**src/rtl/agc_gain_update.sv**
```systemverilog
// agc_gain_update
//   Gain update stage of the AGC loop. Each smoothed level sample from the
//   EMA stage is compared against a target window (target +/- hysteresis).
//   Overload steps the gain down at once (attack). A run of DECAY_HOLD
//   consecutive under-level samples steps it up (decay). After enable and
//   after every gain change, the next SETTLE samples are discarded.
//
// Ports
//   clk, rst      rising-edge clock, synchronous active-high reset
//   Enable        loop enable (level-sensitive)
//   Ema_Level     signed smoothed level, qualified by Ema_Valid
//   Target_Level  non-negative target level
//   Hysteresis    non-negative half-width of the dead band
//   Gain          unsigned Q2.16 gain word
//   Gain_Valid    one-cycle pulse when Gain takes a new value
//   Gain_At_Min   Gain == GAIN_MIN
//   Gain_At_Max   Gain == GAIN_MAX
//   Agc_State     0 = IDLE, 1 = TRACK, 2 = SETTLE
module agc_gain_update #(
  parameter int unsigned        LWIDTH      = 48,
  parameter int unsigned        GWIDTH      = 18,
  parameter logic [GWIDTH-1:0]  GAIN_INIT   = 18'h10000,
  parameter logic [GWIDTH-1:0]  GAIN_MIN    = 18'h00400,
  parameter logic [GWIDTH-1:0]  GAIN_MAX    = 18'h3FFFF,
  parameter logic [GWIDTH-1:0]  ATTACK_STEP = 18'h00800,
  parameter logic [GWIDTH-1:0]  DECAY_STEP  = 18'h00100,
  parameter int unsigned        DECAY_HOLD  = 4,
  parameter int unsigned        SETTLE      = 8
) (
  input  logic                     clk,
  input  logic                     rst,
  input  logic                     Enable,
  input  logic signed [LWIDTH-1:0] Ema_Level,
  input  logic                     Ema_Valid,
  input  logic [LWIDTH-1:0]        Target_Level,
  input  logic [LWIDTH-1:0]        Hysteresis,
  output logic [GWIDTH-1:0]        Gain,
  output logic                     Gain_Valid,
  output logic                     Gain_At_Min,
  output logic                     Gain_At_Max,
  output logic [1:0]               Agc_State
);

  typedef enum logic [1:0] {
    ST_IDLE   = 2'd0,
    ST_TRACK  = 2'd1,
    ST_SETTLE = 2'd2
  } state_t;

  localparam logic [LWIDTH:0] LVL_MAX  = {2'b00, {(LWIDTH-1){1'b1}}};
  localparam logic [7:0]      SETTLE_C = 8'(SETTLE);
  localparam logic [3:0]      HOLD_C   = 4'(DECAY_HOLD);

  // Stage 1: threshold compare
  logic [LWIDTH:0]        hi_sum;
  logic [LWIDTH:0]        hi_thr;
  logic signed [LWIDTH:0] lo_diff;
  logic [LWIDTH:0]        lo_thr;
  logic [LWIDTH:0]        lvl;
  logic                   v1;
  logic                   above;
  logic                   below;

  always_comb begin
    hi_sum  = {1'b0, Target_Level} + {1'b0, Hysteresis};
    hi_thr  = (hi_sum > LVL_MAX) ? LVL_MAX : hi_sum;
    lo_diff = $signed({1'b0, Target_Level}) - $signed({1'b0, Hysteresis});
    lo_thr  = lo_diff[LWIDTH] ? '0 : $unsigned(lo_diff);
    lvl     = Ema_Level[LWIDTH-1] ? '0 : {1'b0, Ema_Level};
  end

  always_ff @(posedge clk) begin
    if (rst) begin
      v1    <= 1'b0;
      above <= 1'b0;
      below <= 1'b0;
    end else begin
      v1    <= Ema_Valid;
      above <= (lvl > hi_thr);
      below <= (lvl < lo_thr);
    end
  end

  // Stage 2: gain state machine
  state_t             state, state_nxt;
  logic [GWIDTH-1:0]  gain, gain_nxt;
  logic [7:0]         settle_cnt, settle_nxt;
  logic [3:0]         low_cnt, low_nxt;
  logic               gv_nxt;

  logic signed [GWIDTH:0] dec_raw;
  logic [GWIDTH-1:0]      dec_gain;
  logic [GWIDTH:0]        inc_raw;
  logic [GWIDTH-1:0]      inc_gain;

  always_comb begin
    dec_raw  = $signed({1'b0, gain}) - $signed({1'b0, ATTACK_STEP});
    dec_gain = (dec_raw < $signed({1'b0, GAIN_MIN})) ? GAIN_MIN : dec_raw[GWIDTH-1:0];
    inc_raw  = {1'b0, gain} + {1'b0, DECAY_STEP};
    inc_gain = (inc_raw > {1'b0, GAIN_MAX}) ? GAIN_MAX : inc_raw[GWIDTH-1:0];
  end

  always_comb begin
    state_nxt  = state;
    gain_nxt   = gain;
    settle_nxt = settle_cnt;
    low_nxt    = low_cnt;
    gv_nxt     = 1'b0;
    if (!Enable) begin
      // disable wins over any sample in flight; gain is kept
      state_nxt  = ST_IDLE;
      settle_nxt = '0;
      low_nxt    = '0;
    end else begin
      case (state)
        ST_IDLE: begin
          state_nxt  = ST_SETTLE;
          settle_nxt = SETTLE_C;
          low_nxt    = '0;
        end
        ST_SETTLE: begin
          if (v1) begin
            settle_nxt = settle_cnt - 8'd1;
            if (settle_cnt <= 8'd1) begin
              state_nxt = ST_TRACK;
            end
          end
        end
        ST_TRACK: begin
          if (v1) begin
            if (above) begin
              low_nxt = '0;
              if (dec_gain != gain) begin
                gain_nxt   = dec_gain;
                gv_nxt     = 1'b1;
                settle_nxt = SETTLE_C;
                state_nxt  = ST_SETTLE;
              end
            end else if (below) begin
              if (low_cnt >= HOLD_C - 4'd1) begin
                low_nxt = '0;
                if (inc_gain != gain) begin
                  gain_nxt   = inc_gain;
                  gv_nxt     = 1'b1;
                  settle_nxt = SETTLE_C;
                  state_nxt  = ST_SETTLE;
                end
              end else begin
                low_nxt = low_cnt + 4'd1;
              end
            end else begin
              low_nxt = '0;
            end
          end
        end
        default: begin
          state_nxt  = ST_IDLE;
          settle_nxt = '0;
          low_nxt    = '0;
        end
      endcase
    end
  end

  always_ff @(posedge clk) begin
    if (rst) begin
      state       <= ST_IDLE;
      gain        <= GAIN_INIT;
      settle_cnt  <= '0;
      low_cnt     <= '0;
      Gain_Valid  <= 1'b0;
      Gain_At_Min <= (GAIN_INIT == GAIN_MIN);
      Gain_At_Max <= (GAIN_INIT == GAIN_MAX);
    end else begin
      state       <= state_nxt;
      gain        <= gain_nxt;
      settle_cnt  <= settle_nxt;
      low_cnt     <= low_nxt;
      Gain_Valid  <= gv_nxt;
      Gain_At_Min <= (gain_nxt == GAIN_MIN);
      Gain_At_Max <= (gain_nxt == GAIN_MAX);
    end
  end

  assign Gain      = gain;
  assign Agc_State = state;

endmodule
```
**config.mk**
```make
export PLATFORM = ihp-sg13g2
export DESIGN_NAME = agc_gain_update
export DESIGN_NICKNAME = d
export VERILOG_FILES = /design/src/rtl/agc_gain_update.sv
export SDC_FILE = /design/constraint.sdc
export NUM_CORES = 1
export LEC_CHECK = 0
export ABC_AREA = 1
export BUFFER_PORTS_ARGS = -buffer_cell sg13g2_buf_2
export CAP_MARGIN = 20
export CORE_UTILIZATION = 45
export DETAILED_ROUTE_END_ITERATION = 16
export PLACE_DENSITY = 0.77
export SETUP_SLACK_MARGIN = 0.15
export SYNTH_ARGS = -nofsm -noshare
export SYNTH_HDL_FRONTEND = slang
export SYNTH_SLANG_ARGS = --single-unit
```
**constraint.sdc**
```tcl
create_clock -name clk -period 10.5 [get_ports clk]
set_input_delay 2.1 -clock clk [delete_from_list [all_inputs] [get_ports clk]]
set_output_delay 2.1 -clock clk [all_outputs]
set_load 0.005 [all_outputs]
```
**ihp-sg13g2_excerpts/config.mk**
```make
# From ihp-sg13g2/config.mk (excerpt)
# The design's config.mk overrides what is set with ?=.
export DONT_USE_CELLS += \
sg13g2_lgcp_1 \
sg13g2_sighold \
sg13g2_slgcp_1 \
sg13g2_dfrbp_2
export IO_PLACER_V ?= Metal2
export IO_PLACER_H ?= Metal3
export MIN_ROUTING_LAYER    ?= Metal2
export MAX_ROUTING_LAYER    ?= Metal5
```
**ihp-sg13g2_excerpts/tech.lef**
```lef
# From ihp-sg13g2/lef/sg13g2_tech.lef (excerpt)
LAYER Metal2
  TYPE ROUTING ;
  DIRECTION VERTICAL ;
  PITCH 0.48 ;
  WIDTH 0.20 ;
END Metal2
LAYER Metal3
  TYPE ROUTING ;
  DIRECTION HORIZONTAL ;
  PITCH 0.42 ;
  WIDTH 0.20 ;
END Metal3
LAYER Metal4
  TYPE ROUTING ;
  DIRECTION VERTICAL ;
  PITCH 0.48 ;
  WIDTH 0.20 ;
END Metal4
LAYER Metal5
  TYPE ROUTING ;
  DIRECTION HORIZONTAL ;
  PITCH 0.42 ;
  WIDTH 0.20 ;
END Metal5
# From ihp-sg13g2/lef/sg13g2_stdcell.lef (excerpt)
SITE CoreSite
  CLASS CORE ;
  SIZE 0.48 BY 3.78 ;
END CoreSite
```
**ihp-sg13g2_excerpts/setRC.tcl**
```tcl
# From ihp-sg13g2/setRC.tcl (excerpt)
# kohm/um and pF/um, for estimates until the routed wires are extracted.
set_layer_rc -layer Metal2 -resistance 2.53519E-03 -capacitance 1.69121E-04
set_layer_rc -layer Metal3 -resistance 1.54329E-03 -capacitance 1.82832E-04
set_layer_rc -layer Metal4 -resistance 6.31424E-04 -capacitance 1.66454E-04
set_layer_rc -layer Metal5 -resistance 6.84051E-04 -capacitance 8.57431E-05
set_wire_rc -signal -resistance 2.07259E-03 -capacitance 1.73072E-04
set_wire_rc -clock -resistance 2.48603E-03 -capacitance 1.44812E-04
```
**ihp-sg13g2_excerpts/cells.lib**
```liberty
/* Excerpt of the cell library that the flow read, with its values unchanged. Cells: for some kinds
   of gate, the type with the most total area after synthesis (run 1). It also covers part of the
   worst setup path after layout (run 1). Delay tables are given for some arcs of that path. The
   other tables are samples, cut to their first index points. Everything else is left out. */
/* ihp-sg13g2/lib/sg13g2_stdcell_typ_1p20V_25C.lib */
library (sg13g2_stdcell_typ_1p20V_25C) {
  delay_model : table_lookup;
  capacitive_load_unit (1,pf);
  leakage_power_unit : "1pW";
  time_unit : "1ns";
  voltage_unit : "1V";
  nom_temperature : 25;
  nom_voltage : 1.2;
  operating_conditions (sg13g2_stdcell_typ_1p20V_25C) {
    process : 1;
    temperature : 25;
    voltage : 1.2;
  }
  power_lut_template (POWER_7x7ds1) {
    variable_1 : input_transition_time;
    variable_2 : total_output_net_capacitance;
  }
  lu_table_template (TIMING_DELAY_7x7ds1) {
    variable_1 : input_net_transition;
    variable_2 : total_output_net_capacitance;
  }
  cell (sg13g2_dfrbpq_1) {
    area : 48.9888;
    cell_leakage_power : 510.516;
    pin (Q) {
      direction : "output";
      function : "IQ";
    }
    pin (CLK) {
      direction : "input";
      capacitance : 0.00276968;
    }
    pin (D) {
      direction : "input";
      capacitance : 0.00141962;
    }
    pin (RESET_B) {
      direction : "input";
      capacitance : 0.00508666;
    }
    ff (IQ,IQN) {
      clear : "RESET_B'";
      clocked_on : "CLK";
      next_state : "D";
    }
  }
  cell (sg13g2_inv_1) {
    area : 5.4432;
    cell_leakage_power : 63.0032;
    pin (Y) {
      direction : "output";
      function : "!(A)";
    }
    pin (A) {
      direction : "input";
      capacitance : 0.00286745;
    }
  }
  cell (sg13g2_nand2_1) {
    area : 7.2576;
    cell_leakage_power : 81.2456;
    pin (Y) {
      direction : "output";
      function : "!(A*B)";
      internal_power () {
        related_pin : "B";
        rise_power (POWER_7x7ds1) {
          index_1 ("0.0186, 0.0966, 0.174");
          index_2 ("0.001, 0.0234");
          values ( \
            "0.00191815, 0.00206323", \
            "0.00176814, 0.00192937", \
            "0.00188254, 0.00186873" \
          );
        }
      }
    }
    pin (A) {
      direction : "input";
      capacitance : 0.00288593;
    }
    pin (B) {
      direction : "input";
      capacitance : 0.00297812;
    }
  }
  cell (sg13g2_nand2_2) {
    area : 10.8864;
    pin (Y) {
      direction : "output";
      function : "!(A*B)";
      timing () {
        related_pin : "A";
        timing_sense : negative_unate;
        timing_type : combinational;
        cell_fall (TIMING_DELAY_7x7ds1) {
          index_1 ("0.0186, 0.0966, 0.174, 0.3294, 0.6408, 1.263, 2.5074");
          index_2 ("0.001, 0.0468, 0.078, 0.1296, 0.216, 0.36, 0.6");
          values ( \
            "0.027759, 0.128487, 0.194985, 0.3049, 0.488909, 0.795165, 1.30555", \
            "0.0486642, 0.169885, 0.237191, 0.347275, 0.531201, 0.837848, 1.34838", \
            "0.0604594, 0.205843, 0.277278, 0.388975, 0.572965, 0.879277, 1.39052", \
            "0.0763355, 0.262417, 0.345925, 0.467489, 0.655471, 0.962134, 1.4726", \
            "0.099341, 0.346731, 0.452737, 0.598365, 0.809961, 1.12933, 1.64114", \
            "0.131764, 0.467953, 0.607116, 0.796369, 1.05556, 1.42464, 1.97195", \
            "0.178595, 0.631576, 0.82412, 1.07624, 1.41814, 1.88283, 2.53313" \
          );
        }
      }
    }
    pin (A) {
      direction : "input";
      capacitance : 0.00559162;
    }
    pin (B) {
      direction : "input";
      capacitance : 0.00571313;
    }
  }
  cell (sg13g2_nor2_1) {
    area : 7.2576;
    cell_leakage_power : 82.9235;
    pin (Y) {
      direction : "output";
      function : "!(A+B)";
    }
    pin (A) {
      direction : "input";
      capacitance : 0.00304068;
    }
    pin (B) {
      direction : "input";
      capacitance : 0.00291906;
    }
  }
  cell (sg13g2_o21ai_1) {
    area : 9.072;
    pin (Y) {
      direction : "output";
      function : "!((A1+A2)*B1)";
      timing () {
        related_pin : "A1";
        timing_sense : negative_unate;
        timing_type : combinational;
        cell_rise (TIMING_DELAY_7x7ds1) {
          index_1 ("0.0186, 0.0966, 0.174, 0.3294, 0.6408, 1.263, 2.5074");
          index_2 ("0.001, 0.0234, 0.039, 0.0648, 0.108, 0.18, 0.3");
          values ( \
            "0.0668415, 0.223627, 0.330984, 0.508018, 0.804765, 1.29807, 2.12143", \
            "0.0953483, 0.256032, 0.363672, 0.540956, 0.837477, 1.33134, 2.15476", \
            "0.113884, 0.283765, 0.391799, 0.569293, 0.86581, 1.36012, 2.18272", \
            "0.14018, 0.334521, 0.447091, 0.626565, 0.923634, 1.41808, 2.24234", \
            "0.177062, 0.419033, 0.545726, 0.737104, 1.04045, 1.5361, 2.35958", \
            "0.230108, 0.545586, 0.69841, 0.92049, 1.25197, 1.76604, 2.59242", \
            "0.311662, 0.729801, 0.929623, 1.20332, 1.59581, 2.17108, 3.04503" \
          );
        }
      }
    }
    pin (A1) {
      direction : "input";
      capacitance : 0.00337155;
    }
    pin (A2) {
      direction : "input";
      capacitance : 0.0033406;
    }
    pin (B1) {
      direction : "input";
      capacitance : 0.00320963;
    }
  }
}
```
The excerpt's cells in the synthesized netlist (run 1)

Instances and area:

| cell type                     | count | area (um^2) |
|---|---|---|
| nand2_1                       | 323   | 2344.2 |
| nor2_1                        | 258   | 1872.5 |
| dfrbpq_1                      | 36    | 1763.6 |
| inv_1                         | 262   | 1426.1 |
| nand2_2                       | 97    | 1056.0 |
| o21ai_1                       | 90    | 816.5 |
| types not in the excerpt (32) | 597   | 6634.3 |
| total                         | 1663  | 15913.2 |

Slew, load and delay along the final worst setup path (run 1)

With extracted wires. A load is pins plus wire; the timer also models wire resistance, so a delay can differ from the table's value at that load.

Kind: in2reg
Arrival at the input port: 2.1000 ns

Arc by arc:

| cell type      | pins    | edge in and out | input wire delay (ns) | input slew (ns) | fanout | load capacitance (pF) | arc delay (ns) | output arrival (ns) |
|---|---|---|---|---|---|---|---|---|
| buf_2          | A to X  | rise to rise    | 0.0000                | 0.0001          | 3      | 0.0178                | 0.0728         | 2.1728 |
| nand2_2        | B to Y  | rise to fall    | 0.0001                | 0.0457          | 2      | 0.0140                | 0.0712         | 2.2442 |
| o21ai_1        | A1 to Y | fall to rise    | 0.0001                | 0.0550          | 2      | 0.0154                | 0.1817         | 2.4259 |
| nand2_2        | A to Y  | rise to fall    | 0.0003                | 0.1806          | 1      | 0.0064                | 0.0783         | 2.5045 |
| nand2_2        | A to Y  | fall to rise    | 0.0001                | 0.0568          | 2      | 0.0233                | 0.0671         | 2.5717 |
| nand2_2        | A to Y  | rise to fall    | 0.0006                | 0.0629          | 1      | 0.0064                | 0.0530         | 2.6253 |
| nand2_2        | A to Y  | fall to rise    | 0.0001                | 0.0498          | 2      | 0.0135                | 0.0485         | 2.6738 |
| nand2_2        | A to Y  | rise to fall    | 0.0002                | 0.0445          | 1      | 0.0068                | 0.0484         | 2.7224 |
| nand2_2        | A to Y  | fall to rise    | 0.0001                | 0.0373          | 2      | 0.0140                | 0.0452         | 2.7677 |
| nand2_2        | A to Y  | rise to fall    | 0.0001                | 0.0464          | 1      | 0.0062                | 0.0475         | 2.8153 |
| nand2_2        | A to Y  | fall to rise    | 0.0001                | 0.0378          | 2      | 0.0126                | 0.0433         | 2.8586 |
| nand2_2        | A to Y  | rise to fall    | 0.0001                | 0.0444          | 2      | 0.0107                | 0.0574         | 2.9162 |
| (+43 left out) | n/a     | n/a             | n/a                   | n/a             | n/a    | n/a                   | n/a            | n/a |
| nand2_1        | A to Y  | rise to fall    | 0.0001                | 0.0620          | 1      | 0.0041                | 0.0571         | 6.0558 |
| nand2_1        | A to Y  | fall to rise    | 0.0000                | 0.0421          | 1      | 0.0035                | 0.0368         | 6.0927 |
| nand2_1        | A to Y  | rise to fall    | 0.0000                | 0.0285          | 1      | 0.0035                | 0.0439         | 6.1366 |
| nand2_1        | A to Y  | fall to rise    | 0.0000                | 0.0445          | 1      | 0.0034                | 0.0372         | 6.1738 |
| nand2_1        | A to Y  | rise to fall    | 0.0000                | 0.0298          | 1      | 0.0042                | 0.0471         | 6.2210 |
| nand2_1        | A to Y  | fall to rise    | 0.0000                | 0.0397          | 1      | 0.0035                | 0.0362         | 6.2572 |
| nand2_1        | A to Y  | rise to fall    | 0.0000                | 0.0371          | 1      | 0.0033                | 0.0456         | 6.3028 |
| nand2_1        | A to Y  | fall to rise    | 0.0000                | 0.0342          | 1      | 0.0033                | 0.0339         | 6.3368 |
| nand2_1        | A to Y  | rise to fall    | 0.0000                | 0.0280          | 1      | 0.0034                | 0.0432         | 6.3800 |
| nand2_1        | A to Y  | fall to rise    | 0.0000                | 0.0327          | 1      | 0.0039                | 0.0352         | 6.4152 |
| nand2_1        | A to Y  | rise to fall    | 0.0000                | 0.0390          | 1      | 0.0065                | 0.0605         | 6.4758 |
| a21oi_2        | A1 to Y | fall to rise    | 0.0001                | 0.0506          | 1      | 0.0028                | 0.0584         | 6.5342 |

Arrival: 6.5343 ns
Data required time: 10.5494 ns
Path slack: 4.0151 ns

==> metrics.csv, run 1 <==
metric,value,unit
"Cell Area, Synth",15900,um2
Util after Layout,49.8,%
worst-path fanout max,8,
Die Height,223,um
worst stage delay on the critical path,390,ps
CTS Hold Bufs,0,
critical path type,input pin to flop,
Leak Pwr,1140,nW
tap cells,0,
most frequent CP cell,nand2_2,
Hold Path Class,flop to flop,
total grt overflow,0,
Total Routed Length,36300,um
worst-skew pair later-pin latency,170,ps
Synthesis Warnings,1,
clk slew on worst S/H paths,30,ps
die outline width,223,um
GR Util All Layers,9.49,%
Root Buffer,buf_8,
first-pass GRT wire length,57900,um
share of cells above drive strength 1,17.8,%
Post-CTS Setup Bufs,0,
HPWL after DPL,32200,um
vias,10442,
Starting Density,45.8,%
post-cts resize count,0,
register area share after synthesis,11.1,%
Least-Margin Pin Slew,592,ps
slowest CP cell,nand3_1,
setup TNS,0,ps
fillers,2283,
DRT iter0 DRCs,545,
Rows,49,
max frequency,154,MHz
Die ar.,49800,um2
Core Footprint,34800,um2
Final period util,61.8,%
# H-tree levels,3,
Routed Antenna Nets,0,
TritonCTS clock tree,done,
Slew HR,76.4,%
run status,"complete, no violations",
Critical Path Start Type,input pin,
mean area per synthesized cell,9.57,um2
DR vias/cell,5.62,
RSZ-0062 raised after global routing,no,
"Area growth, synth to finish",8.84,%
max_cap viols,0,
maximum vdd drop,1.02,mV
DRC violations left,0,
vias in the first global route,10151,
pwr/cell area,33.7,nW/um2
Worst EP required,10550,ps
crit end category,flop,
Slew Limit Fails,0,
DRT Pass-1 Iters,5,
TritonCTS Buffers,9,
endpoints failing hold,0,
Synth Instances,1663,
pin count of the biggest net entering global routing,9,
initial antenna violation count,0,
Ports,171,
minimum clock period,6480,ps
max-fanout violation count,0,
NumNets Final,2004,
final count of negative-setup-slack endpoints,0,
CP arrival,6530,ps
GP Congestion,0.574,
Max Clock Skew,2.17,ps
Yosys reg bits,36,
# diodes,0,
Main synth FF type,dfrbpq_1,
CTS sink count,36,
Synth cell types,38,
port bufs,170,
Clock Tree Buf Depth,2,
WL/cell,19.5,um
-- state kept, by name, summed over array words and instances (netlist names) --
name	cells
Gain_At_Min	1
Gain_At_Max	1
above	1
Gain	18
Gain_Valid	1
Agc_State	2
low_cnt	2
settle_cnt	8
below	1
v1	1
-- metal layers --
metal	track usage (%)	up-vias	routed length (um)
Metal2	23.6	4544	19000
Metal4	0.371	5	1850
Metal3	14.8	322	15400
Metal1	-	5571	-
Metal5	0	-	35
-- synth_stat cells, drive strengths merged (15+ instances only) --
master	n	area [um2]
nor2b	39	383
a22oi	25	271
o21ai	90	816
a21oi	127	1180
nand4	15	163
nand3	93	844
xnor2	80	1160
nand2	420	3400
nor2	273	2040
inv	275	1530
and2	17	154
nor3	28	261
nand2b	47	481
buf	45	784
dfrbpq	36	1760
-- cells in the final DEF (no fill, tap or decap), types with 17 or more instances in the layout --
cell	synthesis	layout
nor3_1	27	27
buf_1	17	22
nand2_2	97	97
a21oi_1	122	122
nor2_1	258	258
a22oi_1	25	25
nand2b_1	37	37
tiehi	1	36
nor2b_1	31	31
o21ai_1	90	90
inv_1	262	266
nand2_1	323	323
dfrbpq_1	36	36
nand3_1	93	93
xnor2_1	80	80
and2_1	17	17
buf_2	2	170
-- per-stage QoR --
stage	power (mW)	instance area [um2]	std cells	hold WS, ps	setup slack, ps
6_report	0.584	17300	1858	304	4020
5_1_grt	0.626	17300	1858	329	3600
4_1_cts	0.584	17300	1858	306	4050
3_5_place_dp	0.479	17100	1845	300	3890
3_3_place_gp	0.473	17100	1845	287	4100
2_1_floorplan	0.428	16200	1698	275	4890
-- path summary, 6_finish.rpt --
path                                     from          end  slack [ps]  cells past startpoint
worst max-delay path            Hysteresis[0]        above        4020                     67
worst min-delay path               low_cnt[0]   low_cnt[0]         300                      2
worst max register to register   Agc_State[0]  Gain_At_Max        7820                     14
worst min register to register     low_cnt[0]   low_cnt[0]         300                      2
-- area by class of cell --
cell class	instances	area, um2	share of cell area, %
clock inverter	4	21.8	0.126
multi-input combinational	1306	11800	68.3
clock buffer	9	212	1.23
timing repair buffer	192	1700	9.83
inverter	275	1530	8.84
sequential	36	1760	10.2
tie	36	261	1.51
-- worst max-delay path: cells and delay by family --
kind	cells	cell delay, ps
compound gates	2	240
buf+inv	3	490
simple gates	62	3750
-- kinds of logic after synthesis --
group / count (synthesis) / share of synthesized area [%]
simple gates: 958 / 50.5
other cells: 1 / 0.0456
compound gates: 257 / 15.5
flops: 36 / 11.1
buf+inv: 320 / 14.5
xor+xnor: 91 / 8.30
-- power by group --
part,internal [mW],switching (mW)
combinational,0.112,0.177
clock,0.0639,0.0367
sequential,0.191,0.00219
Note: power is estimated with default switching activity, not from simulation.
==> run 2: changes to the inputs <==
Settings changed: PLACE_DENSITY 0.77 to 0.79.
Clock period 10.5 ns to 5.7 ns, I/O delays scaled along.
==> run 2 against run 1 <==
Sequential share of layout area fell by 0.22 points. Register-to-register slack got worse by 4900 ps. Via count rose by 4.0%. Largest power group unchanged.
==> metrics.csv, run 2 (synthesis results as in run 1) <==
metric,value,unit
run status,"complete, no violations",
endpoints failing hold,0,
Least-Margin Pin Slew,540,ps
crit end category,flop,
TritonCTS Buffers,9,
Routed Antenna Nets,0,
CTS sink count,36,
GR Util All Layers,9.58,%
max frequency,184,MHz
Util after Layout,50.9,%
# diodes,0,
pre-CTS setup slack,282,ps
Slew HR,78.5,%
first-pass GRT wire length,58100,um
slowest CP cell,o21ai_1,
Hold Slack,301,ps
Final period util,95.5,%
total grt overflow,0,
Clock Tree Buf Depth,2,
Leak Pwr,1120,nW
"most common cell after layout, fill and taps aside",nand2_1,
Root Buffer,buf_8,
TritonCTS clock tree,done,
port bufs,170,
pin count of the biggest net entering global routing,9,
GR peak layer,Metal2,
NumNets Final,2051,
DRT Pass-1 Iters,7,
# H-tree levels,3,
worst-skew pair later-pin latency,170,ps
clk slew on worst S/H paths,30,ps
Hold Path Class,flop to flop,
final worst slack,257,ps
max reg flops,18,
final count of negative-setup-slack endpoints,0,
most frequent CP cell,buf_1,
tap cells,0,
WP buf/inv,42,
maximum vdd drop,1.46,mV
max-fanout violation count,0,
minimum clock period,5440,ps
pwr/cell area,62.0,nW/um2
DR vias/cell,5.70,
initial antenna violation count,0,
die outline width,223,um
Critical Path Start Type,input pin,
Metal4 Use GR,0.425,%
worst-path fanout max,3,
DRT iter0 DRCs,680,
worst stage delay on the critical path,160,ps
DRC violations left,0,
Metal2 Usage GRT,24.6,%
share of cells above drive strength 1,17.8,%
"Area growth, synth to finish",11.3,%
Die Height,223,um
critical path type,input pin to flop,
Rows,49,
"CP delay by family, top",buffers and inverters,
Max Clock Skew,2.94,ps
Total Routed Length,38200,um
Slew Limit Fails,0,
max_cap viols,0,
Core Footprint,34800,um2
Die ar.,49800,um2
CP arrival,5490,ps
WL/cell,20.1,um
vias,10859,
GP Congestion,0.570,
Ports,171,
Metal3 Usage GRT,14.4,%
setup TNS,0,ps
Starting Density,45.8,%
HPWL after DPL,32700,um
most frequent cells in the layout,"nand2_1 (322), inv_1 (266), nor2_1 (258)",
Worst EP required,5750,ps
vias in the first global route,10054,
## run 2: cell types whose count changed in the layout (fill, tap and decap cells not counted)
cell and delta:
nand2_2 +1, buf_2 +5, buf_1 +39, buf_4 +2, buf_8 +1, nand2_1 -1
## run 2: worst paths after layout
check | depth (start not counted) | end | startpoint | slack (ps)
setup / recovery | 61 | above | Hysteresis[0] | 260
hold / removal | 2 | low_cnt[0] | low_cnt[0] | 300
setup reg to reg | 15 | Gain_At_Max | Agc_State[0] | 2910
hold reg to reg | 2 | low_cnt[0] | low_cnt[0] | 300
## run 2: area by class of cell
type                       instances  area, um2
clock buffer                       9        212
clock inverter                     4       21.8
fill                            2252      17100
inverter                         275       1530
multi-input combinational       1306      11800
sequential                        36       1760
tie                               36        261
timing repair buffer             239       2080
## run 2: power breakdown
group | internal [mW] | switching, mW
Sequential | 0.351 | 0.00392
Combinational | 0.218 | 0.337
Clock | 0.118 | 0.0681
Total | 0.687 | 0.409
## run 2: worst register-to-register path, delay by kind of cell (launching register included)
| family | cells | stage delay [ps] |
|---|---|---|
| AND/OR/NAND/NOR | 8 | 1440 |
| buffers and inverters | 6 | 840 |
| flip-flops | 1 | 200 |
| AO/OA/AOI/OAI | 1 | 150 |
## run 2: repair_timing
item	4_1_cts	5_1_grt
endpoints found under the setup margin	0	2
resized for setup	0	3
setup buffers	0	45
hold buffers	0	0
## run 2: routing by layer
layer   wire length (um)  share of wire [%]  vias up
Metal1                 -                  -     5672
Metal2             19400                 51     4694
Metal3             15400                 40      488
Metal4              3380                8.9        5
Metal5                42               0.11        -
## run 2: per-stage QoR
stage                     cell area, um2  power (mW)  std cells
after CTS                          17400        1.08       1860
after floorplan                    16200       0.789       1698
after detailed placement           17100       0.888       1847
after global placement             17100       0.873       1847
final                              17700        1.10       1905
after global routing               17700        1.17       1905
==> run 3: changes to the inputs <==
Settings changed: CORE_UTILIZATION 45 to 44, PLACE_DENSITY 0.79 to 0.78.
==> run 3 against run 2 <==
Sequential power is essentially flat. Fmax grew 5.8%. Core utilization shrank 1.5 points. Critical path depth shrank 1. Routed wire length shrank 5.2%. Register-to-register slack lost 110 ps. Non-clock buffer count shrank 42. Clock power is essentially flat. Count of clock-buffer cells in the layout is the same. Design area shrank 1.9%. Worst hold slack gained 6.1 ps. Combinational power shrank 3.6%. Largest cell class unchanged.
==> metrics.csv, run 3 (synthesis results as in run 1) <==
metric,value,unit
clk slew on worst S/H paths,30,ps
Leak Pwr,1150,nW
Worst EP required,5750,ps
Die ar.,50700,um2
most frequent cells in the layout,"nand2_1 (322), inv_1 (266), nor2_1 (258)",
max-fanout violation count,0,
# H-tree levels,3,
crit end category,flop,
pwr/cell area,62.2,nW/um2
"Area growth, synth to finish",9.17,%
tap cells,0,
NumNets Final,2009,
worst stage delay on the critical path,200,ps
Root Buffer,buf_8,
Hold Path Class,flop to flop,
reg2reg setup slack,2800,ps
first-pass GRT wire length,58200,um
die outline width,225,um
CTS sink count,36,
Final period util,90.2,%
share of cells above drive strength 1,18.0,%
HPWL after DPL,32000,um
Clock Tree Buf Depth,2,
Max Clock Skew,2.07,ps
GP Congestion,0.571,
DR vias/cell,5.66,
Critical Path Start Type,input pin,
DRC violations left,0,
Least-Margin Pin Slew,576,ps
PnR Total Power,1.08,mW
critical path type,input pin to flop,
Reg-to-Reg End,Gain_At_Min,
Slew Limit Fails,0,
vias,10551,
# diodes,0,
TritonCTS Buffers,9,
most frequent CP cell,nand2_2,
TritonCTS clock tree,done,
"most common cell after layout, fill and taps aside",nand2_1,
Routed Antenna Nets,0,
dpl cell area,17100,um2
endpoints failing hold,0,
vias in the first global route,10131,
slowest CP cell,xor2_1,
Worst R2R Path Depth,16,
Starting Density,45.3,%
hold depth,2,
design area,17400,um2
setup TNS,0,ps
CTS Hold Bufs,0,
Hold Slack,307,ps
worst-skew pair later-pin latency,170,ps
WL/cell,19.5,um
Total Routed Length,36300,um
initial antenna violation count,0,
GR Util All Layers,9.27,%
pin count of the biggest net entering global routing,9,
routed length on Metal4,1940,um
run status,"complete, no violations",
RR Startpoint,Agc_State[0],
total grt overflow,0,
max reg flops,18,
port bufs,170,
fillers,2330,
Placed Cells incl. Taps,1848,
Rows,49,
DRT iter0 DRCs,656,
Die Height,225,um
final count of negative-setup-slack endpoints,0,
worst-path fanout max,8,
CP arrival,5190,ps
max_cap viols,0,
RSZ-0062 raised after global routing,no,
max frequency,194,MHz
Slew HR,77.0,%
minimum clock period,5140,ps
Core Footprint,35100,um2
maximum vdd drop,3.07,mV
DRT Pass-1 Iters,5,
WL Metal3,15300,um
"non-filler cells, final",1863,
Hold Crit Start,low_cnt[1],
WL Metal2,19000,um
hold endpoint,low_cnt[1],
Ports,171,
## run 3: cell types whose count changed in the layout (fill, tap and decap cells not counted), sizes merged
cell	change
buf	-42
## run 3: worst max-delay path, delay by kind of cell
kind	cells	cell delay (ps)
buffers and inverters	6	530
AO/OA/AOI/OAI	2	140
AND/OR/NAND/NOR	51	3160
XOR/XNOR	1	200
## run 3: final cells by class
type / instances / area [um2] / area share, %
Clock inverter: 4 / 21.8 / 0.125
Tie cell: 36 / 261 / 1.50
Sequential cell: 36 / 1760 / 10.2
Clock buffer: 9 / 212 / 1.22
Inverter: 275 / 1530 / 8.81
Timing Repair Buffer: 197 / 1750 / 10.1
Multi-Input combinational cell: 1306 / 11800 / 68.1
## run 3: report_power, final
group | total [mW] | switching (mW) | internal [mW]
registers | 0.355 | 0.00405 | 0.351
clock network | 0.190 | 0.0711 | 0.118
logic | 0.535 | 0.327 | 0.208
total | 1.08 | 0.402 | 0.677
## run 3: timing repair
action                                  4_1_cts  5_1_grt
resized for setup                             0        4
setup buffers                                 0        2
endpoints found under the setup margin        0        1
## run 3: how the worst max path moves through the flow
stage,from,to,slack (ps)
after floorplan,Hysteresis[1],above,1050
after global placement,Hysteresis[0],above,440
after detailed placement,Hysteresis[0],above,260
after CTS,Hysteresis[0],above,440
after global routing,Hysteresis[0],above,120
final,Target_Level[2],above,560
## run 3: routing by layer
layer | up-vias | track usage [%] | part of all wire [%]
Metal4 | 0 | 0.268 | 5.3
Metal1 | 5574 | - | -
Metal2 | 4621 | 23.4 | 52
Metal3 | 356 | 14.4 | 42
Metal5 | - | 0 | 0
## run 3: stage by stage
stage	util (%)	setup slack, ps
floorplan	-	1050
global placement	48.7	444
detailed placement	48.7	262
CTS	49.4	444
global route	49.5	121
finish	49.5	557
